**src/rtl/mem_stage_pkg.sv**
```systemverilog
// Shared types and helpers for the memory-access pipeline stage.
// Holds the memory-op encoding, the stage FSM states and small op decoders.
package mem_stage_pkg;

    typedef enum logic [3:0] {
        OP_NONE = 4'd0,
        OP_LB   = 4'd1,
        OP_LH   = 4'd2,
        OP_LW   = 4'd3,
        OP_LBU  = 4'd4,
        OP_LHU  = 4'd5,
        OP_SB   = 4'd6,
        OP_SH   = 4'd7,
        OP_SW   = 4'd8
    } mem_op_e;

    typedef enum logic [1:0] {
        ST_IDLE   = 2'd0,
        ST_ACCESS = 2'd1,
        ST_RESP   = 2'd2
    } mem_state_e;

    localparam logic [1:0] SIZE_BYTE = 2'd0;
    localparam logic [1:0] SIZE_HALF = 2'd1;
    localparam logic [1:0] SIZE_WORD = 2'd2;

    function automatic logic is_load(input mem_op_e op);
        case (op)
            OP_LB, OP_LH, OP_LW, OP_LBU, OP_LHU: is_load = 1'b1;
            default:                             is_load = 1'b0;
        endcase
    endfunction

    function automatic logic is_store(input mem_op_e op);
        case (op)
            OP_SB, OP_SH, OP_SW: is_store = 1'b1;
            default:             is_store = 1'b0;
        endcase
    endfunction

    // Access width of an op; non-memory encodings report word size.
    function automatic logic [1:0] op_size(input mem_op_e op);
        case (op)
            OP_LB, OP_LBU, OP_SB: op_size = SIZE_BYTE;
            OP_LH, OP_LHU, OP_SH: op_size = SIZE_HALF;
            default:              op_size = SIZE_WORD;
        endcase
    endfunction

    // True when a memory op's byte offset does not match its natural alignment.
    function automatic logic is_misaligned(input mem_op_e op, input logic [1:0] off);
        if (!(is_load(op) || is_store(op))) begin
            is_misaligned = 1'b0;
        end else begin
            case (op_size(op))
                SIZE_BYTE: is_misaligned = 1'b0;
                SIZE_HALF: is_misaligned = off[0];
                default:   is_misaligned = (off != 2'b00);
            endcase
        end
    endfunction

endpackage

```
**src/rtl/mem_access_stage_load_formatter.sv**
```systemverilog
// Combinational load-data formatter: picks the addressed byte/halfword out of a
// 32-bit read word and sign- or zero-extends it. Kept standalone so a data cache
// can reuse it on its own read path.
module load_formatter
    import mem_stage_pkg::*;
(
    input  logic [31:0] rdata_i,
    input  mem_op_e     op_i,
    input  logic [1:0]  off_i,
    output logic [31:0] result_o
);

    logic [31:0] byteShifted;
    logic [31:0] halfShifted;
    logic [7:0]  byteSel;
    logic [15:0] halfSel;

    // Halfwords only look at off[1], so a stray off[0] simply truncates.
    always_comb begin
        byteShifted = rdata_i >> {off_i, 3'b000};
        halfShifted = rdata_i >> {off_i[1], 4'b0000};
        byteSel     = byteShifted[7:0];
        halfSel     = halfShifted[15:0];
        case (op_i)
            OP_LB:   result_o = {{24{byteSel[7]}}, byteSel};
            OP_LBU:  result_o = {24'd0, byteSel};
            OP_LH:   result_o = {{16{halfSel[15]}}, halfSel};
            OP_LHU:  result_o = {16'd0, halfSel};
            default: result_o = rdata_i;
        endcase
    end

endmodule

```
**src/rtl/mem_access_stage.sv**
```systemverilog
// Memory-access pipeline stage between the ALU and writeback.
// ALU results pass through in one cycle; loads/stores run a req/ready handshake
// to the data RAM, stalling upstream until the access completes or times out.
// Optional build macro MEM_MISALIGN_TRAP_EN: misaligned half/word accesses are
// rejected with a fault instead of being issued with truncated offsets.
module mem_access_stage
    import mem_stage_pkg::*;
#(
    parameter int ADDR_W   = 16,
    parameter int MAX_WAIT = 255
) (
    input  logic              clk,
    input  logic              reset,
    input  logic              in_valid,
    output logic              in_ready,
    input  logic [3:0]        in_op,
    input  logic [31:0]       in_alu_result,
    input  logic [31:0]       in_store_data,
    input  logic [4:0]        in_rd_addr,
    output logic              mem_req,
    output logic              mem_we,
    output logic [ADDR_W-1:0] mem_addr,
    output logic [3:0]        mem_wstrb,
    output logic [31:0]       mem_wdata,
    input  logic              mem_ready,
    input  logic [31:0]       mem_rdata,
    output logic              wb_valid,
    output logic              wb_wr_en,
    output logic [4:0]        wb_rd_addr,
    output logic [31:0]       wb_data,
    output logic              mem_fault
);

    localparam int WAIT_W = $clog2(MAX_WAIT + 1);

    mem_state_e        state_q, state_d;
    mem_op_e           cmdOp_q, cmdOp_d;
    logic [1:0]        cmdOff_q, cmdOff_d;
    logic [4:0]        cmdRd_q, cmdRd_d;
    logic [ADDR_W-1:0] memAddr_q, memAddr_d;
    logic [3:0]        wstrb_q, wstrb_d;
    logic [31:0]       wdata_q, wdata_d;
    logic [WAIT_W-1:0] waitCnt_q, waitCnt_d;
    logic              wbValid_q, wbValid_d;
    logic              wbWrEn_q, wbWrEn_d;
    logic [4:0]        wbRd_q, wbRd_d;
    logic [31:0]       wbData_q, wbData_d;
    logic              memFault_q, memFault_d;

    mem_op_e           inOp;
    logic [1:0]        inOff;
    logic              inIsMem;
    logic              inMisaligned;
    logic [3:0]        storeStrb;
    logic [31:0]       storeData;
    logic [31:0]       loadResult;
    logic              unusedAddrBits;

    assign inOp    = mem_op_e'(in_op);
    assign inOff   = in_alu_result[1:0];
    assign inIsMem = is_load(inOp) || is_store(inOp);

    // Address bits above the RAM width wrap around and are deliberately dropped.
    assign unusedAddrBits = ^in_alu_result[31:ADDR_W];

`ifdef MEM_MISALIGN_TRAP_EN
    assign inMisaligned = is_misaligned(inOp, inOff);
`else
    assign inMisaligned = 1'b0;
`endif

    // Store lane strobes and replicated write data; half/word offsets truncate.
    always_comb begin
        storeStrb = 4'b0000;
        storeData = in_store_data;
        if (is_store(inOp)) begin
            case (op_size(inOp))
                SIZE_BYTE: begin
                    storeStrb = 4'b0001 << inOff;
                    storeData = {4{in_store_data[7:0]}};
                end
                SIZE_HALF: begin
                    storeStrb = inOff[1] ? 4'b1100 : 4'b0011;
                    storeData = {2{in_store_data[15:0]}};
                end
                default: storeStrb = 4'b1111;
            endcase
        end
    end

    load_formatter u_load_formatter (
        .rdata_i  (mem_rdata),
        .op_i     (cmdOp_q),
        .off_i    (cmdOff_q),
        .result_o (loadResult)
    );

    // Next-state and writeback-record logic; only ACCESS refuses new commands.
    always_comb begin
        state_d    = state_q;
        cmdOp_d    = cmdOp_q;
        cmdOff_d   = cmdOff_q;
        cmdRd_d    = cmdRd_q;
        memAddr_d  = memAddr_q;
        wstrb_d    = wstrb_q;
        wdata_d    = wdata_q;
        waitCnt_d  = waitCnt_q;
        wbValid_d  = 1'b0;
        wbWrEn_d   = 1'b0;
        wbRd_d     = wbRd_q;
        wbData_d   = wbData_q;
        memFault_d = 1'b0;
        case (state_q)
            ST_ACCESS: begin
                if (mem_ready) begin
                    state_d   = ST_RESP;
                    wbValid_d = 1'b1;
                    wbRd_d    = cmdRd_q;
                    if (is_load(cmdOp_q)) begin
                        wbWrEn_d = (cmdRd_q != 5'd0);
                        wbData_d = loadResult;
                    end
                end else if (waitCnt_q == WAIT_W'(MAX_WAIT - 1)) begin
                    state_d    = ST_IDLE;
                    waitCnt_d  = '0;
                    wbValid_d  = 1'b1;
                    wbRd_d     = cmdRd_q;
                    memFault_d = 1'b1;
                end else begin
                    waitCnt_d = waitCnt_q + WAIT_W'(1);
                end
            end
            default: begin
                state_d = ST_IDLE;
                if (in_valid) begin
                    if (!inIsMem) begin
                        wbValid_d = 1'b1;
                        wbWrEn_d  = (in_rd_addr != 5'd0);
                        wbRd_d    = in_rd_addr;
                        wbData_d  = in_alu_result;
                    end else if (inMisaligned) begin
                        wbValid_d  = 1'b1;
                        wbRd_d     = in_rd_addr;
                        memFault_d = 1'b1;
                    end else begin
                        state_d   = ST_ACCESS;
                        cmdOp_d   = inOp;
                        cmdOff_d  = inOff;
                        cmdRd_d   = in_rd_addr;
                        memAddr_d = {in_alu_result[ADDR_W-1:2], 2'b00};
                        wstrb_d   = storeStrb;
                        wdata_d   = storeData;
                        waitCnt_d = '0;
                    end
                end
            end
        endcase
    end

    // State, captured command and writeback registers.
    always_ff @(posedge clk or posedge reset) begin
        if (reset) begin
            state_q    <= ST_IDLE;
            cmdOp_q    <= OP_NONE;
            cmdOff_q   <= 2'b00;
            cmdRd_q    <= 5'd0;
            memAddr_q  <= '0;
            wstrb_q    <= 4'b0000;
            wdata_q    <= 32'd0;
            waitCnt_q  <= '0;
            wbValid_q  <= 1'b0;
            wbWrEn_q   <= 1'b0;
            wbRd_q     <= 5'd0;
            wbData_q   <= 32'd0;
            memFault_q <= 1'b0;
        end else begin
            state_q    <= state_d;
            cmdOp_q    <= cmdOp_d;
            cmdOff_q   <= cmdOff_d;
            cmdRd_q    <= cmdRd_d;
            memAddr_q  <= memAddr_d;
            wstrb_q    <= wstrb_d;
            wdata_q    <= wdata_d;
            waitCnt_q  <= waitCnt_d;
            wbValid_q  <= wbValid_d;
            wbWrEn_q   <= wbWrEn_d;
            wbRd_q     <= wbRd_d;
            wbData_q   <= wbData_d;
            memFault_q <= memFault_d;
        end
    end

    // Request is decoded from state so an async reset drops it immediately.
    assign in_ready   = (state_q != ST_ACCESS);
    assign mem_req    = (state_q == ST_ACCESS);
    assign mem_we     = mem_req && is_store(cmdOp_q);
    assign mem_wstrb  = mem_we ? wstrb_q : 4'b0000;
    assign mem_addr   = memAddr_q;
    assign mem_wdata  = wdata_q;
    assign wb_valid   = wbValid_q;
    assign wb_wr_en   = wbWrEn_q;
    assign wb_rd_addr = wbRd_q;
    assign wb_data    = wbData_q;
    assign mem_fault  = memFault_q;

endmodule

```
**config.mk**
```make
export PLATFORM = ihp-sg13g2
export DESIGN_NAME = mem_access_stage
export DESIGN_NICKNAME = d
export VERILOG_FILES = /design/src/rtl/mem_stage_pkg.sv /design/src/rtl/mem_access_stage_load_formatter.sv /design/src/rtl/mem_access_stage.sv
export SDC_FILE = /design/constraint.sdc
export NUM_CORES = 1
export LEC_CHECK = 0
export BUFFER_PORTS_ARGS = -buffer_cell sg13g2_buf_4
export CAP_MARGIN = 20
export CORE_AREA = 25 25 170 173
export DETAILED_ROUTE_END_ITERATION = 12
export DIE_AREA = 0 0 195 198
export GPL_ROUTABILITY_DRIVEN = 0
export PLACE_DENSITY = 0.88
export SYNTH_ARGS = -nofsm -noshare
export SYNTH_HDL_FRONTEND = slang
export SYNTH_SLANG_ARGS = --single-unit
```
**constraint.sdc**
```tcl
create_clock -name clk -period 6.3 [get_ports clk]
set_clock_uncertainty 0.2 [all_clocks]
set_input_delay 0.63 -clock clk [delete_from_list [all_inputs] [get_ports clk]]
set_output_delay 0.63 -clock clk [all_outputs]
set_load 0.01 [all_outputs]
```
**ihp-sg13g2_excerpts/config.mk**
```make
# From ihp-sg13g2/config.mk (excerpt)
# The design's config.mk overrides what is set with ?=.
export DONT_USE_CELLS += \
sg13g2_lgcp_1 \
sg13g2_sighold \
sg13g2_slgcp_1 \
sg13g2_dfrbp_2
export CORE_MARGIN ?= 17.5
export PLACE_DENSITY ?= 0.65
export MIN_ROUTING_LAYER    ?= Metal2
export MAX_ROUTING_LAYER    ?= Metal5
```
**ihp-sg13g2_excerpts/tech.lef**
```lef
# From ihp-sg13g2/lef/sg13g2_tech.lef (excerpt)
LAYER Metal1
  TYPE ROUTING ;
  DIRECTION HORIZONTAL ;
  PITCH 0.42 ;
  WIDTH 0.16 ;
END Metal1
LAYER Metal2
  TYPE ROUTING ;
  DIRECTION VERTICAL ;
  PITCH 0.48 ;
  WIDTH 0.20 ;
END Metal2
LAYER Metal3
  TYPE ROUTING ;
  DIRECTION HORIZONTAL ;
  PITCH 0.42 ;
  WIDTH 0.20 ;
END Metal3
LAYER Metal4
  TYPE ROUTING ;
  DIRECTION VERTICAL ;
  PITCH 0.48 ;
  WIDTH 0.20 ;
END Metal4
LAYER Metal5
  TYPE ROUTING ;
  DIRECTION HORIZONTAL ;
  PITCH 0.42 ;
  WIDTH 0.20 ;
END Metal5
# From ihp-sg13g2/lef/sg13g2_stdcell.lef (excerpt)
SITE CoreSite
  CLASS CORE ;
  SIZE 0.48 BY 3.78 ;
END CoreSite
```
**ihp-sg13g2_excerpts/setRC.tcl**
```tcl
# From ihp-sg13g2/setRC.tcl (excerpt)
# Resistance in kohm and capacitance in pF, per um of wire. Final timing uses extracted values instead.
set_layer_rc -layer Metal2 -resistance 2.53519E-03 -capacitance 1.69121E-04
set_layer_rc -layer Metal3 -resistance 1.54329E-03 -capacitance 1.82832E-04
set_layer_rc -layer Metal4 -resistance 6.31424E-04 -capacitance 1.66454E-04
set_layer_rc -layer Metal5 -resistance 6.84051E-04 -capacitance 8.57431E-05
set_wire_rc -signal -resistance 2.07259E-03 -capacitance 1.73072E-04
set_wire_rc -clock -resistance 2.48603E-03 -capacitance 1.44812E-04
```
**ihp-sg13g2_excerpts/cells.lib**
```liberty
/* Parts of the Liberty data used for synthesis and timing (excerpt, values as in the source).
   Cells: for some kinds of gate, the type with the most instances after synthesis of the first run.
   It also covers part of the worst setup path after layout of the first run. Delay tables are given
   for some arcs of that path, cut to the rows and columns near its slews and loads. Where several
   tables fit an arc's edges, the slowest sets its delay; tables that set no delay on this path are
   left out. Everything else is left out. */
/* ihp-sg13g2/lib/sg13g2_stdcell_typ_1p20V_25C.lib */
library (sg13g2_stdcell_typ_1p20V_25C) {
  delay_model : table_lookup;
  capacitive_load_unit (1,pf);
  leakage_power_unit : "1pW";
  time_unit : "1ns";
  voltage_unit : "1V";
  input_threshold_pct_fall : 50;
  input_threshold_pct_rise : 50;
  nom_temperature : 25;
  nom_voltage : 1.2;
  output_threshold_pct_fall : 50;
  output_threshold_pct_rise : 50;
  slew_lower_threshold_pct_fall : 20;
  slew_lower_threshold_pct_rise : 20;
  slew_upper_threshold_pct_fall : 80;
  slew_upper_threshold_pct_rise : 80;
  operating_conditions (sg13g2_stdcell_typ_1p20V_25C) {
    process : 1;
    temperature : 25;
    voltage : 1.2;
  }
  lu_table_template (TIMING_DELAY_7x7ds1) {
    variable_1 : input_net_transition;
    variable_2 : total_output_net_capacitance;
  }
  cell (sg13g2_a21o_1) {
    area : 12.7008;
    pin (X) {
      direction : "output";
      function : "((A1*A2)+B1)";
      max_capacitance : 0.3;
      timing () {
        related_pin : "B1";
        timing_sense : positive_unate;
        timing_type : combinational;
        when : "(A1 * !A2)";
        cell_rise (TIMING_DELAY_7x7ds1) {
          index_1 ("0.0966, 0.174");
          index_2 ("0.001, 0.0234");
          values ( \
            "0.0869486, 0.154797", \
            "0.1082, 0.178382" \
          );
        }
      }
    }
    pin (A1) {
      direction : "input";
      capacitance : 0.00271758;
    }
    pin (A2) {
      direction : "input";
      capacitance : 0.00280734;
    }
    pin (B1) {
      direction : "input";
      capacitance : 0.00263163;
    }
  }
  cell (sg13g2_buf_4) {
    area : 14.5152;
    pin (X) {
      direction : "output";
      function : "A";
      max_capacitance : 1.2;
      timing () {
        related_pin : "A";
        timing_sense : positive_unate;
        timing_type : combinational;
        cell_fall (TIMING_DELAY_7x7ds1) {
          index_1 ("0.0186, 0.0966");
          index_2 ("0.001, 0.0936, 0.156");
          values ( \
            "0.0624446, 0.126646, 0.162059", \
            "0.0998451, 0.165055, 0.200625" \
          );
        }
      }
    }
    pin (A) {
      direction : "input";
      capacitance : 0.00370215;
    }
  }
  cell (sg13g2_dfrbpq_1) {
    area : 48.9888;
    cell_leakage_power : 510.516;
    pin (Q) {
      direction : "output";
      function : "IQ";
      max_capacitance : 0.3;
    }
    pin (CLK) {
      direction : "input";
      capacitance : 0.00276968;
    }
    pin (D) {
      direction : "input";
      capacitance : 0.00141962;
    }
    pin (RESET_B) {
      direction : "input";
      capacitance : 0.00508666;
    }
    ff (IQ,IQN) {
      clear : "RESET_B'";
      clocked_on : "CLK";
      next_state : "D";
    }
  }
  cell (sg13g2_mux2_1) {
    area : 18.144;
    cell_leakage_power : 246.339;
    pin (X) {
      direction : "output";
      function : "(!S*A0)+(S*A1)";
      max_capacitance : 0.3;
    }
    pin (A0) {
      direction : "input";
      capacitance : 0.00278055;
    }
    pin (A1) {
      direction : "input";
      capacitance : 0.00288461;
    }
    pin (S) {
      direction : "input";
      capacitance : 0.00505031;
    }
  }
  cell (sg13g2_nand2_1) {
    area : 7.2576;
    cell_leakage_power : 81.2456;
    pin (Y) {
      direction : "output";
      function : "!(A*B)";
      max_capacitance : 0.3;
    }
    pin (A) {
      direction : "input";
      capacitance : 0.00288593;
    }
    pin (B) {
      direction : "input";
      capacitance : 0.00297812;
    }
  }
  cell (sg13g2_nand2_2) {
    area : 10.8864;
    pin (Y) {
      direction : "output";
      function : "!(A*B)";
      max_capacitance : 0.6;
      timing () {
        related_pin : "A";
        timing_sense : negative_unate;
        timing_type : combinational;
        cell_fall (TIMING_DELAY_7x7ds1) {
          index_1 ("0.174, 0.3294, 0.6408");
          index_2 ("0.001, 0.0468, 0.078");
          values ( \
            "0.0604594, 0.205843, 0.277278", \
            "0.0763355, 0.262417, 0.345925", \
            "0.099341, 0.346731, 0.452737" \
          );
        }
      }
    }
    pin (A) {
      direction : "input";
      capacitance : 0.00559162;
    }
    pin (B) {
      direction : "input";
      capacitance : 0.00571313;
    }
  }
  cell (sg13g2_nor3_1) {
    area : 9.072;
    cell_leakage_power : 95.0841;
    pin (Y) {
      direction : "output";
      function : "!(A+B+C)";
      max_capacitance : 0.3;
      timing () {
        related_pin : "A";
        timing_sense : negative_unate;
        timing_type : combinational;
        cell_rise (TIMING_DELAY_7x7ds1) {
          index_1 ("0.0966, 0.174");
          index_2 ("0.001, 0.0234, 0.039");
          values ( \
            "0.10234, 0.302984, 0.439952", \
            "0.117871, 0.324683, 0.461865" \
          );
        }
      }
    }
    pin (A) {
      direction : "input";
      capacitance : 0.00301098;
    }
    pin (B) {
      direction : "input";
      capacitance : 0.00302226;
    }
    pin (C) {
      direction : "input";
      capacitance : 0.00289876;
    }
  }
  cell (sg13g2_nor3_2) {
    area : 16.3296;
    pin (Y) {
      direction : "output";
      function : "!(A+B+C)";
      max_capacitance : 0.6;
      timing () {
        related_pin : "A";
        timing_sense : negative_unate;
        timing_type : combinational;
        cell_rise (TIMING_DELAY_7x7ds1) {
          index_1 ("0.0186, 0.0966, 0.174");
          index_2 ("0.001, 0.0468");
          values ( \
            "0.0698204, 0.274513", \
            "0.0948904, 0.301871", \
            "0.109775, 0.323608" \
          );
        }
      }
    }
    pin (A) {
      direction : "input";
      capacitance : 0.00575969;
    }
    pin (B) {
      direction : "input";
      capacitance : 0.0057518;
    }
    pin (C) {
      direction : "input";
      capacitance : 0.00557185;
    }
  }
  cell (sg13g2_o21ai_1) {
    area : 9.072;
    cell_leakage_power : 126.64;
    pin (Y) {
      direction : "output";
      function : "!((A1+A2)*B1)";
      max_capacitance : 0.3;
    }
    pin (A1) {
      direction : "input";
      capacitance : 0.00337155;
    }
    pin (A2) {
      direction : "input";
      capacitance : 0.0033406;
    }
    pin (B1) {
      direction : "input";
      capacitance : 0.00320963;
    }
  }
  cell (sg13g2_xnor2_1) {
    area : 14.5152;
    pin (Y) {
      direction : "output";
      function : "!(A^B)";
      max_capacitance : 0.3;
      timing () {
        related_pin : "B";
        timing_sense : non_unate;
        timing_type : combinational;
        cell_rise (TIMING_DELAY_7x7ds1) {
          index_1 ("0.174, 0.3294");
          index_2 ("0.001, 0.0234");
          values ( \
            "0.0931871, 0.250497", \
            "0.117208, 0.310498" \
          );
        }
      }
    }
    pin (A) {
      direction : "input";
      capacitance : 0.00562179;
    }
    pin (B) {
      direction : "input";
      capacitance : 0.00508831;
    }
  }
}
```
Use of the excerpt's cells after synthesis of the first run
{"cell_type": "dfrbpq_1", "count": 111, "area_um2": 5437.8}
{"cell_type": "o21ai_1", "count": 95, "area_um2": 861.8}
{"cell_type": "nand2_1", "count": 72, "area_um2": 522.5}
{"cell_type": "nor3_1", "count": 47, "area_um2": 426.4}
{"cell_type": "mux2_1", "count": 43, "area_um2": 780.2}
{"cell_type": "a21o_1", "count": 24, "area_um2": 304.8}
{"cell_type": "buf_4", "count": 16, "area_um2": 232.2}
{"cell_type": "nor3_2", "count": 3, "area_um2": 49.0}
{"cell_type": "xnor2_1", "count": 2, "area_um2": 29.0}
{"cell_type": "nand2_2", "count": 1, "area_um2": 10.9}
{"cell_type": "other types (25)", "count": 264, "area_um2": 2459.7}
{"cell_type": "all cells", "count": 678, "area_um2": 11114.4}

Worst setup path after layout of the first run, arc by arc
Loads are pin plus wire capacitance. Wire resistance can move a delay away from a plain table lookup.
{"block": "layout_launch", "path_type": "input-to-reg", "port_arrival_ns": 0.6300}
{"cell_type": "buf_4", "arc": "A->X", "edge_in_out": "fall->fall", "input_wire_delay_ns": 0.0001, "input_slew_ns": 0.0003, "fanout": 7, "load_cap_pF": 0.0333, "cell_delay_ns": 0.0758, "out_arrival_ns": 0.7059}
{"cell_type": "nor3_2", "arc": "A->Y", "edge_in_out": "fall->rise", "input_wire_delay_ns": 0.0005, "input_slew_ns": 0.0383, "fanout": 5, "load_cap_pF": 0.0275, "cell_delay_ns": 0.1949, "out_arrival_ns": 0.9013}
{"cell_type": "xnor2_1", "arc": "B->Y", "edge_in_out": "rise->rise", "input_wire_delay_ns": 0.0003, "input_slew_ns": 0.1999, "fanout": 3, "load_cap_pF": 0.0173, "cell_delay_ns": 0.2160, "out_arrival_ns": 1.1176}
{"cell_type": "nand2_2", "arc": "A->Y", "edge_in_out": "rise->fall", "input_wire_delay_ns": 0.0001, "input_slew_ns": 0.1888, "fanout": 7, "load_cap_pF": 0.0324, "cell_delay_ns": 0.1638, "out_arrival_ns": 1.2814}
{"cell_type": "buf_1", "arc": "A->X", "edge_in_out": "fall->fall", "input_wire_delay_ns": 0.0001, "input_slew_ns": 0.1362, "fanout": 8, "load_cap_pF": 0.0280, "cell_delay_ns": 0.1632, "out_arrival_ns": 1.4448}
{"cell_type": "buf_1", "arc": "A->X", "edge_in_out": "fall->fall", "input_wire_delay_ns": 0.0003, "input_slew_ns": 0.0934, "fanout": 7, "load_cap_pF": 0.0288, "cell_delay_ns": 0.1528, "out_arrival_ns": 1.5979}
{"cell_type": "buf_1", "arc": "A->X", "edge_in_out": "fall->fall", "input_wire_delay_ns": 0.0003, "input_slew_ns": 0.0954, "fanout": 8, "load_cap_pF": 0.0304, "cell_delay_ns": 0.1572, "out_arrival_ns": 1.7554}
{"cell_type": "buf_1", "arc": "A->X", "edge_in_out": "fall->fall", "input_wire_delay_ns": 0.0004, "input_slew_ns": 0.1003, "fanout": 8, "load_cap_pF": 0.0398, "cell_delay_ns": 0.1795, "out_arrival_ns": 1.9352}
{"cell_type": "nor3_1", "arc": "A->Y", "edge_in_out": "fall->rise", "input_wire_delay_ns": 0.0006, "input_slew_ns": 0.1282, "fanout": 1, "load_cap_pF": 0.0062, "cell_delay_ns": 0.1562, "out_arrival_ns": 2.0919}
{"cell_type": "a21o_1", "arc": "B1->X", "edge_in_out": "rise->rise", "input_wire_delay_ns": 0.0001, "input_slew_ns": 0.1179, "fanout": 1, "load_cap_pF": 0.0021, "cell_delay_ns": 0.0961, "out_arrival_ns": 2.1880}
{"block": "layout_path_end", "t_arrival_ns": 2.1881, "required_ns": 6.2795, "slack_ns": 4.0915}

==> out/summary.txt, run 1 <==
placed insts -> 891
fin. max-slew vios -> 0
total CTS buffers -> 17
number of port buffers -> 201
width of the die -> 195 microns
Post-CTS Hold Buffers -> 0
status -> complete, but fails checks
total congestion overflow -> 0
Layout area overhead -> 31.4%
CTS tree -> done
Max Buffers Root-to-Sink -> 2
clock sink total -> 111
per-cell routed wire length -> 32.1 microns
initial antenna violation count -> 0
Max VDD drop -> 2.54 mV
Die H -> 198 microns
share of layout cells above drive strength 1 -> 25.0%
Clock Latency Late Sink -> 290 ps
CP required -> 6280 ps
# Taps -> 0
Tot GR Track Use -> 10.1%
DR iter-0 viols -> 655
crit path time final -> 2210 ps
Core Area -> 20800 sq um
first-pass GRT wire length -> 44300 microns
clock slew at reported path FFs -> 30 ps
Initial Util -> 53.6%
Rows -> 38
arrival time worst endpoint -> 2190 ps
post-route antenna net violation count -> 0
worst hold path class -> reg -> reg
Yosys reg bits -> 111
library cells used by synthesis -> 35
max_cap viols -> 0
crit path capture type -> register
post-CTS sizing -> 0
vias per cell -> 6.51
Final Hold Viols -> 0
Fmax achieved -> 453 MHz
detailed-route via count -> 5918
Non-Filler Instances -> 909
antenna diode count -> 0
Cells after Synth -> 678
Netlist Area Pre-Place -> 11100 sq um
violated checks -> fanout limit
CTS root buffer -> buf_8
Ys Warns -> 1
RSZ-0062 raised after global routing -> false
die area -> 38600 sq um
Boundary Pins -> 204
Rel. slew slack -> 83.5%
Seq/Total Area, Yosys -> 48.9%
Final Cycle Share -> 35.1%
pwr/cell area -> 177 nW/um^2
TNS Setup -> 0 ps
setup violators final -> 0
H-tree levels -> 4
final wirelength -> 29200 microns
Area after DPL -> 13900 sq um
Critical Path Source Type -> input port
fin nets -> 1019
vias in the first global route -> 5963
postcts setup bufs -> 0
worst slew pin tran -> 415 ps
largest net degree at the start of global routing -> 17
critical path class -> in -> reg
Most used DFF post-synth -> dfrbpq_1
P_leak -> 513 nW
1st-pass router iterations -> 5
Post-Syn Area per Cell -> 16.4 sq um
fillers -> 922
Finished Cell Area -> 14600 sq um
dpl hpwl -> 24500 microns
drc violations -> 0
worst-path fanout max -> 8
max-fanout violation count -> 1
-- per-layer routing --
| metal | global-route usage, % | wire (microns) | part of all wire [%] | vias up |
|---|---|---|---|---|
| Metal5 | 0 | 25 | 0.086 | - |
| Metal4 | 0.286 | 1410 | 4.8 | 4 |
| Metal3 | 16.3 | 13500 | 46 | 249 |
| Metal2 | 24.6 | 14200 | 49 | 2779 |
| Metal1 | - | - | - | 2886 |
-- Yosys cell counts, types with 12 or more instances --
cell type	count	area (sq um)
dfrbpq_1	111	5440
o21ai_1	95	862
nand2_1	72	523
nor3_1	47	426
mux2_1	43	780
nor2_1	40	290
a21oi_1	35	318
and2_1	34	308
buf_1	27	196
inv_1	27	147
a21o_1	24	305
a22oi_1	16	174
buf_4	16	232
buf_2	14	127
nand2b_1	12	109
-- final cells by class --
type | instances | area (sq um) | share of cell area, %
sequential | 111 | 5440 | 37.2
multi-input combinational | 477 | 4810 | 32.9
timing repair buffer | 274 | 3450 | 23.6
clock buffer | 17 | 749 | 5.13
inverter | 27 | 147 | 1.01
tie | 2 | 14.5 | 0.0994
clock inverter | 1 | 5.44 | 0.0373
-- metrics by stage --
stage          hold WS, ps  utilization [%]  setup slack [ps]  power [mW]
2_1_floorplan         73.0                -              3360        1.66
3_3_place_gp          74.4             66.8              3960        1.99
3_5_place_dp          79.0             66.8              3840        2.02
4_1_cts               87.3             70.4              4140        2.60
5_1_grt                106             70.4              3950        2.70
6_report              84.7             70.4              4090        2.59
-- worst paths after layout --
path                                    startpoint                        end  slack (ps)  cells past startpoint
hold reg to reg            wb_data[20]$_DFFE_PP0P_    wb_data[20]$_DFFE_PP0P_          80                      2
setup / recovery                          in_op[0]  mem_wdata[28]$_DFFE_PP0P_        4090                     10
hold / removal             wb_data[20]$_DFFE_PP0P_    wb_data[20]$_DFFE_PP0P_          80                      2
setup reg to reg            state_q[0]$_DFFE_PP0P_  mem_wdata[12]$_DFFE_PP0P_        4270                     10
max in group asynchronous                    reset    wb_data[23]$_DFFE_PP0P_        4510                      6
min in group asynchronous                    reset   mem_wdata[2]$_DFFE_PP0P_         370                      2
-- power by group --
group	internal [mW]	total (mW)	switching, mW
Clock	0.380	0.571	0.191
Combinational	0.357	0.693	0.335
Sequential	1.24	1.33	0.0901
-- state kept, by name, summed over array words and instances (netlist names) --
register,count
mem_wdata,32
wb_data,32
mem_addr,14
waitCnt_q,8
cmdRd_q,5
wb_rd_addr,5
cmdOp_q,4
wstrb_q,4
cmdOff_q,2
state_q,2
mem_fault,1
wb_valid,1
wb_wr_en,1
-- kinds of logic (layout without fill, tap and decap cells) --
| logic type | count (synthesis) | after routing | share of synthesized area [%] |
|---|---|---|---|
| AOI/OAI and AO/OA | 178 | 178 | 16.0 |
| xor gates and xnor gates | 3 | 3 | 0.392 |
| buffers and inverters | 89 | 319 | 7.77 |
| DFF | 111 | 111 | 48.9 |
| muxes | 43 | 43 | 7.02 |
| other | 1 | 2 | 0.0653 |
| and+or+nand+nor | 253 | 253 | 19.9 |
-- worst max-delay path, stage by stage --
cell     delay [ps]
buf_4            80
nor3_2          190
xnor2_1         220
nand2_2         160
buf_1           160
buf_1           150
buf_1           160
buf_1           180
nor3_1          160
a21o_1          100
-- placed cells by master, fill, tap and decap left out, drive strengths merged --
| cell type | n |
|---|---|
| nor2b | 4 |
| nand3b | 7 |
| a21o | 24 |
| and4 | 1 |
| or2 | 4 |
| nand3 | 9 |
| buf | 291 |
| mux2 | 43 |
| and3 | 9 |
| nor4 | 3 |
| and2 | 34 |
| xor2 | 1 |
| a21oi | 37 |
| nand2b | 12 |
| nand2 | 73 |
| dfrbpq | 111 |
| nor2 | 41 |
| nor3 | 50 |
| or3 | 2 |
| a221oi | 6 |
| inv | 28 |
| xnor2 | 2 |
| o21ai | 95 |
| tielo | 2 |
| nand4 | 4 |
| a22oi | 16 |
Power figures use the tool's default switching activity.
==> run 2: changes to the inputs <==
Settings changed: CORE_AREA 25 25 170 173 to 25 25 179 182, DIE_AREA 0 0 195 198 to 0 0 204 207, PLACE_DENSITY 0.88 to 0.82.
Clock period 6.3 ns to 1.9 ns, I/O delays scaled along.
==> out/summary.txt, run 2 (synthesis results as in run 1) <==
first-pass GRT wire length -> 46600 microns (was 44300 microns)
crit path capture type -> register (unchanged)
most frequent cells in the layout -> 202 x buf_4, 111 x dfrbpq_1, 95 x o21ai_1, 92 x dlygate4sd3_1, 74 x buf_1 (was 201 x buf_4, 111 x dfrbpq_1, 95 x o21ai_1, 73 x buf_1, 72 x nand2_1)
final core utilization -> 68.4% (was 70.4%)
sequential power share -> 50.3% (was 51.2%)
Layout area overhead -> 46.0% (was 31.4%)
worst hold path class -> in -> reg (was reg -> reg)
P_sw -> 2.09 mW (was 616 uW)
Max VDD drop -> 8.89 mV (was 2.54 mV)
Final Hold Viols -> 0 (unchanged)
arrival time worst endpoint -> 1810 ps (was 2190 ps)
per-cell routed wire length -> 31.1 microns (was 32.1 microns)
RSZ-0062 raised after global routing -> false (unchanged)
width of the die -> 204 microns (was 195 microns)
sw frac -> 23.9% (was 23.8%)
Fmax achieved -> 548 MHz
Die H -> 207 microns (was 198 microns)
Clock Latency Late Sink -> 300 ps (was 290 ps)
Max Buffers Root-to-Sink -> 2 (unchanged)
max_cap viols -> 0 (unchanged)
Routed Metal3 length -> 14100 microns (was 13500 microns)
detailed-route via count -> 6207 (was 5918)
violated checks -> fanout limit (unchanged)
most used cell, CP -> dlygate4sd3_1 (was buf_1)
crit path buf inv count -> 4 (was 5)
max-fanout violation count -> 1 (unchanged)
vias per cell -> 6.12 (was 6.51)
fin nets -> 1124 (was 1019)
Clk pwr share -> 21.8% (was 22.1%)
critical path's top delay family -> buffers and inverters (unchanged)
P_leak -> 640 nW (was 513 nW)
Crit path largest cell delay -> 380 ps (was 220 ps)
Worst path slowest cell -> dlygate4sd3_1 (was xnor2_1)
commonest non-fill, non-tap cell in the layout -> buf_4 (unchanged)
DRT Metal2 WL -> 15800 microns (was 14200 microns)
clock slew at reported path FFs -> 30 ps (about the same)
vias in the first global route -> 6216 (was 5963)
1st-pass router iterations -> 5 (unchanged)
Rows -> 41 (was 38)
fin. max-slew vios -> 0 (unchanged)
dpl hpwl -> 23400 microns (was 24500 microns)
CTS tree -> done (unchanged)
# Taps -> 0 (unchanged)
antenna diode count -> 0 (unchanged)
initial antenna violation count -> 0 (unchanged)
final wirelength -> 31600 microns (was 29200 microns)
Internal Pwr Total -> 6.67 mW (was 1.97 mW)
share of layout cells above drive strength 1 -> 23.7% (was 25.0%)
clock sink total -> 111 (unchanged)
Final Cycle Share -> 96.0%
status -> complete, but fails checks (unchanged)
placed insts -> 902 (was 891)
Initial Util -> 46.8% (was 53.6%)
largest net degree at the start of global routing -> 17 (unchanged)
Crit. path cell count -> 8 (was 10)
Tot GR Track Use -> 9.89% (was 10.1%)
TNS Setup -> 0 ps (unchanged)
share of total power in combinational logic -> 27.9% (was 26.7%)
setup violators final -> 0 (unchanged)
Non-Filler Instances -> 1014 (was 909)
crit path time final -> 1820 ps
drc violations -> 0 (unchanged)
pwr/cell area -> 540 nW/um^2 (was 177 nW/um^2)
number of port buffers -> 201 (unchanged)
critical path class -> in -> reg (unchanged)
Boundary Pins -> 204 (unchanged)
post-route antenna net violation count -> 0 (unchanged)
worst-path fanout max -> 8 (unchanged)
Core Area -> 23700 sq um (was 20800 sq um)
total congestion overflow -> 0 (unchanged)
Critical Path Source Type -> input port (unchanged)
total CTS buffers -> 17 (unchanged)
die area -> 42200 sq um (was 38600 sq um)
worst slew pin tran -> 383 ps (was 415 ps)
r2r worst-path depth -> 7 (was 10)
Routed Metal4 length -> 1630 microns (was 1410 microns)
critical-path cell list -> dlygate4sd3_1 > buf_4 > buf_1 > and3_1 > o21ai_1 > a21oi_1 > dlygate4sd3_1 > a21o_1 (was buf_4 > nor3_2 > xnor2_1 > nand2_2 > buf_1 > buf_1 > buf_1 > buf_1 > nor3_1 > a21o_1)
CTS root buffer -> buf_8 (unchanged)
CP required -> 1890 ps (was 6280 ps)
DR iter-0 viols -> 438 (was 655)
H-tree levels -> 4 (unchanged)
Rel. slew slack -> 84.7% (was 83.5%)
hold depth -> 4 (was 2)
[run 2: cell count changes in the layout (fill, tap and decap cells not counted), sizes merged]
cell,change
dlygate4sd3,+92
buf,+13
[run 2: layout make-up]
| cell class | instances | area (sq um) |
|---|---|---|
| clock buffer | 17 | 749 |
| timing repair buffer | 379 | 5070 |
| tie | 2 | 14.5 |
| fill | 1012 | 7500 |
| multi-input combinational | 477 | 4810 |
| sequential | 111 | 5440 |
| clock inverter | 1 | 5.44 |
| inverter | 27 | 149 |
[run 2: timing repair]
action	4_1_cts	5_1_grt
cloned	0	0
endpoints found under the hold margin	99	1
pin swaps	0	1
setup buffers	0	2
hold buffers	91	1
setup endpoints to repair	1	30
gates resized for setup	1	1
[run 2: final timing paths]
check / start / to / slack, ps
max reg2reg: cmdOp_q[2]$_DFFE_PP0P_ / wb_data[17]$_DFFE_PP0P_ / 220
max in group asynchronous: reset / wb_data[25]$_DFFE_PP0P_ / 950
max: in_op[2] / wstrb_q[3]$_DFFE_PP0P_ / 80
min in group asynchronous: reset / mem_wdata[1]$_DFFE_PP0P_ / 60
min reg2reg: wb_data[24]$_DFFE_PP0P_ / wb_data[24]$_DFFE_PP0P_ / 80
min: in_op[3] / wstrb_q[2]$_DFFE_PP0P_ / 20
[run 2: metal layers]
metal   up-vias  share of wire, %  GRT usage [%]
Metal1     3093                 -              -
Metal4        5               5.2          0.275
Metal5        -             0.098              0
Metal2     2867                50           24.9
Metal3      242                45           15.5
[run 2: worst register-to-register path: stages (launching register included)]
cell and delay (ps):
dfrbpq_1 220, buf_1 160, nor2_1 130, nand3_1 110, o21ai_1 320, buf_1 220, nor3_1 70, o21ai_1 110
[run 2: power groups by stage]
stage	Sequential [mW]	Combinational, mW	Clock [mW]
final	4.40	2.45	1.91
after global routing	4.45	2.65	2.02
after CTS	4.39	2.41	1.93
after detailed placement	4.41	2.28	0
after global placement	4.40	2.24	0
after floorplan	4.44	1.06	0
[run 2: through the flow]
step                area (sq um)  power (mW)  hold WS (ps)  setup slack (ps)
CTS                        16200        8.73         0.557              3.62
floorplan                  11100        5.50          73.0               330
global route               16200        9.12          11.1              15.2
detailed placement         14000        6.69          80.0              98.6
finish                     16200        8.76          21.8              76.0
global placement           14000        6.64          73.2               160
==> run 3: changes to the inputs <==
Settings changed: CORE_AREA 25 25 179 182 to 25 25 142 231, DIE_AREA 0 0 204 207 to 0 0 167 256.
==> out/summary.txt, run 3 (synthesis results as in run 1) <==
total congestion overflow -> 0 (unchanged)
CTS tree -> done (unchanged)
P_leak -> 631 nW (was 640 nW)
most frequent cells in the layout -> 205 x buf_4, 111 x dfrbpq_1, 95 x o21ai_1, 91 x dlygate4sd3_1, 72 x nand2_1 (was 202 x buf_4, 111 x dfrbpq_1, 95 x o21ai_1, 92 x dlygate4sd3_1, 74 x buf_1)
worst-path fanout max -> 7 (was 8)
Routed Metal3 length -> 13600 microns (was 14100 microns)
Die H -> 256 microns (was 207 microns)
DR iter-0 viols -> 461 (was 438)
per-cell routed wire length -> 31.0 microns (was 31.1 microns)
hold_sp -> mem_rdata[15] (was in_op[3])
critical-path cell list -> nor2b_2 > buf_4 > nand4_1 > o21ai_1 > buf_4 > buf_2 > o21ai_1 > a22oi_1 > dlygate4sd3_1 (was dlygate4sd3_1 > buf_4 > buf_1 > and3_1 > o21ai_1 > a21oi_1 > dlygate4sd3_1 > a21o_1)
die area -> 42800 sq um (was 42200 sq um)
pwr/cell area -> 540 nW/um^2 (about the same)
width of the die -> 167 microns (was 204 microns)
final wirelength -> 31500 microns (was 31600 microns)
Initial Util -> 46.9% (was 46.8%)
critical path class -> reg -> reg (was in -> reg)
DRT Metal2 WL -> 16300 microns (was 15800 microns)
share of total power in combinational logic -> 28.4% (was 27.9%)
Fmax achieved -> 557 MHz (was 548 MHz)
CP required -> 1880 ps (was 1890 ps)
vias in the first global route -> 6155 (was 6216)
worst hold path class -> in -> reg (unchanged)
share of layout cells above drive strength 1 -> 24.7% (was 23.7%)
reg2reg end -> wb_data[14]$_DFFE_PP0P_ (was wb_data[17]$_DFFE_PP0P_)
Worst path slowest cell -> dlygate4sd3_1 (unchanged)
Internal Pwr Total -> 6.71 mW (was 6.67 mW)
Clock Latency Late Sink -> 290 ps (was 300 ps)
H-tree levels -> 4 (unchanged)
max-fanout violation count -> 1 (unchanged)
fin. max-slew vios -> 0 (unchanged)
drc violations -> 0 (unchanged)
clock slew at reported path FFs -> 30 ps (about the same)
critical path's top delay family -> buffers and inverters (unchanged)
number of port buffers -> 201 (unchanged)
initial antenna violation count -> 0 (unchanged)
Max VDD drop -> 9.45 mV (was 8.89 mV)
Layout area overhead -> 46.8% (was 46.0%)
Critical R2R Launch -> state_q[0]$_DFFE_PP0P_ (was cmdOp_q[2]$_DFFE_PP0P_)
Boundary Pins -> 204 (unchanged)
Final Cycle Share -> 94.5% (was 96.0%)
max_cap viols -> 0 (unchanged)
Rel. slew slack -> 82.1% (was 84.7%)
first-pass GRT wire length -> 46800 microns (was 46600 microns)
crit path capture type -> register (unchanged)
TNS Setup -> 0 ps (unchanged)
Tot GR Track Use -> 9.88% (was 9.89%)
CTS root buffer -> buf_8 (unchanged)
commonest non-fill, non-tap cell in the layout -> buf_4 (unchanged)
fillers -> 1030 (was 1012)
post-route antenna net violation count -> 0 (unchanged)
largest net degree at the start of global routing -> 17 (unchanged)
arrival time worst endpoint -> 1780 ps (was 1810 ps)
setup violators final -> 0 (unchanged)
Non-Filler Instances -> 1017 (was 1014)
Rows -> 54 (was 41)
clock sink total -> 111 (unchanged)
detailed-route via count -> 6201 (was 6207)
crit path buf inv count -> 4 (unchanged)
RSZ-0062 raised after global routing -> false (unchanged)
Max Buffers Root-to-Sink -> 2 (unchanged)
Worst Hold End -> wb_data[15]$_DFFE_PP0P_ (was wstrb_q[2]$_DFFE_PP0P_)
antenna diode count -> 0 (unchanged)
R2R setup slack -> 100 ps (was 220 ps)
r2r worst-path depth -> 9 (was 7)
hold depth -> 5 (was 4)
dpl hpwl -> 24600 microns (was 23400 microns)
violated checks -> fanout limit (unchanged)
# Taps -> 0 (unchanged)
worst slew pin tran -> 450 ps (was 383 ps)
Clk pwr share -> 21.7% (was 21.8%)
P_sw -> 2.09 mW (about the same)
status -> complete, but fails checks (unchanged)
sequential power share -> 50.0% (was 50.3%)
total CTS buffers -> 17 (unchanged)
Critical Path Source Type -> register (was input port)
sw frac -> 23.8% (was 23.9%)
Crit path largest cell delay -> 390 ps (was 380 ps)
Final Hold Viols -> 0 (unchanged)
placed insts -> 907 (was 902)
1st-pass router iterations -> 4 (was 5)
fin nets -> 1127 (was 1124)
crit path time final -> 1800 ps (was 1820 ps)
vias per cell -> 6.10 (was 6.12)
Core Area -> 23700 sq um (about the same)
Routed Metal4 length -> 1540 microns (was 1630 microns)
==> run 3: changes by cell type in the layout (fill, tap and decap cells not counted), sizes merged <==
cell,previous run,this run
dlygate4sd3,92,91
buf,304,308
==> run 3: worst min-delay path: stages <==
cell and delay (ps):
buf_4 70, inv_1 30, a21oi_1 50, nor4_1 40, o21ai_1 70
==> run 3: routing by layer <==
layer | up-vias | track usage, % | part of all wire (%)
Metal4 | 2 | 0.460 | 4.9
Metal1 | 3109 | - | -
Metal2 | 2863 | 26.0 | 52
Metal3 | 227 | 14.5 | 43
Metal5 | - | 0 | 0.041
==> run 3: worst max path at each step <==
| stage | depth (start not counted) | start | end |
|---|---|---|---|
| 2_1_floorplan | 1 | reset | cmdOff_q[0]$_DFFE_PP0P_ |
| 3_3_place_gp | 8 | in_op[0] | mem_wdata[29]$_DFFE_PP0P_ |
| 3_5_place_dp | 8 | in_op[0] | mem_wdata[29]$_DFFE_PP0P_ |
| 4_1_cts | 8 | cmdOff_q[1]$_DFFE_PP0P_ | wb_data[13]$_DFFE_PP0P_ |
| 5_1_grt | 8 | cmdOff_q[1]$_DFFE_PP0P_ | wb_data[14]$_DFFE_PP0P_ |
| 6_report | 9 | state_q[0]$_DFFE_PP0P_ | wb_data[14]$_DFFE_PP0P_ |
==> run 3: power groups by stage <==
stage / logic, mW / registers (mW) / clock network [mW]
floorplan: 1.06 / 4.44 / 0
global placement: 2.27 / 4.40 / 0
detailed placement: 2.31 / 4.41 / 0
CTS: 2.46 / 4.39 / 1.94
global route: 2.71 / 4.46 / 2.02
finish: 2.50 / 4.40 / 1.91
==> run 3: layout make-up <==
class | instances | area [sq um] | area share (%)
clock buffers | 17 | 749 | 4.59
clock inverters | 1 | 5.44 | 0.0334
inverters | 27 | 149 | 0.912
multi-input cells | 477 | 4820 | 29.5
flip-flops and latches | 111 | 5440 | 33.3
tie cells | 2 | 14.5 | 0.0889
repair buffers | 382 | 5150 | 31.5
==> run 3: what timing repair did <==
action                                  4_1_cts  5_1_grt
endpoints found under the setup margin        0        3
gates resized for setup                       0        7
setup buffers                                 0        1
hold buffers                                 91        0
endpoints found under the hold margin       101        0
==> run 3: metrics by stage <==
step	utilization, %	hold slack, ps	total power [mW]	setup slack, ps	instance area (sq um)
global route	68.8	16.8	9.19	32.6	16300
finish	68.8	25.4	8.81	104	16300
detailed placement	59.2	78.8	6.72	165	14000
CTS	68.7	2.50	8.79	26.3	16300
global placement	59.2	74.1	6.67	223	14000
floorplan	-	73.0	5.50	330	11100
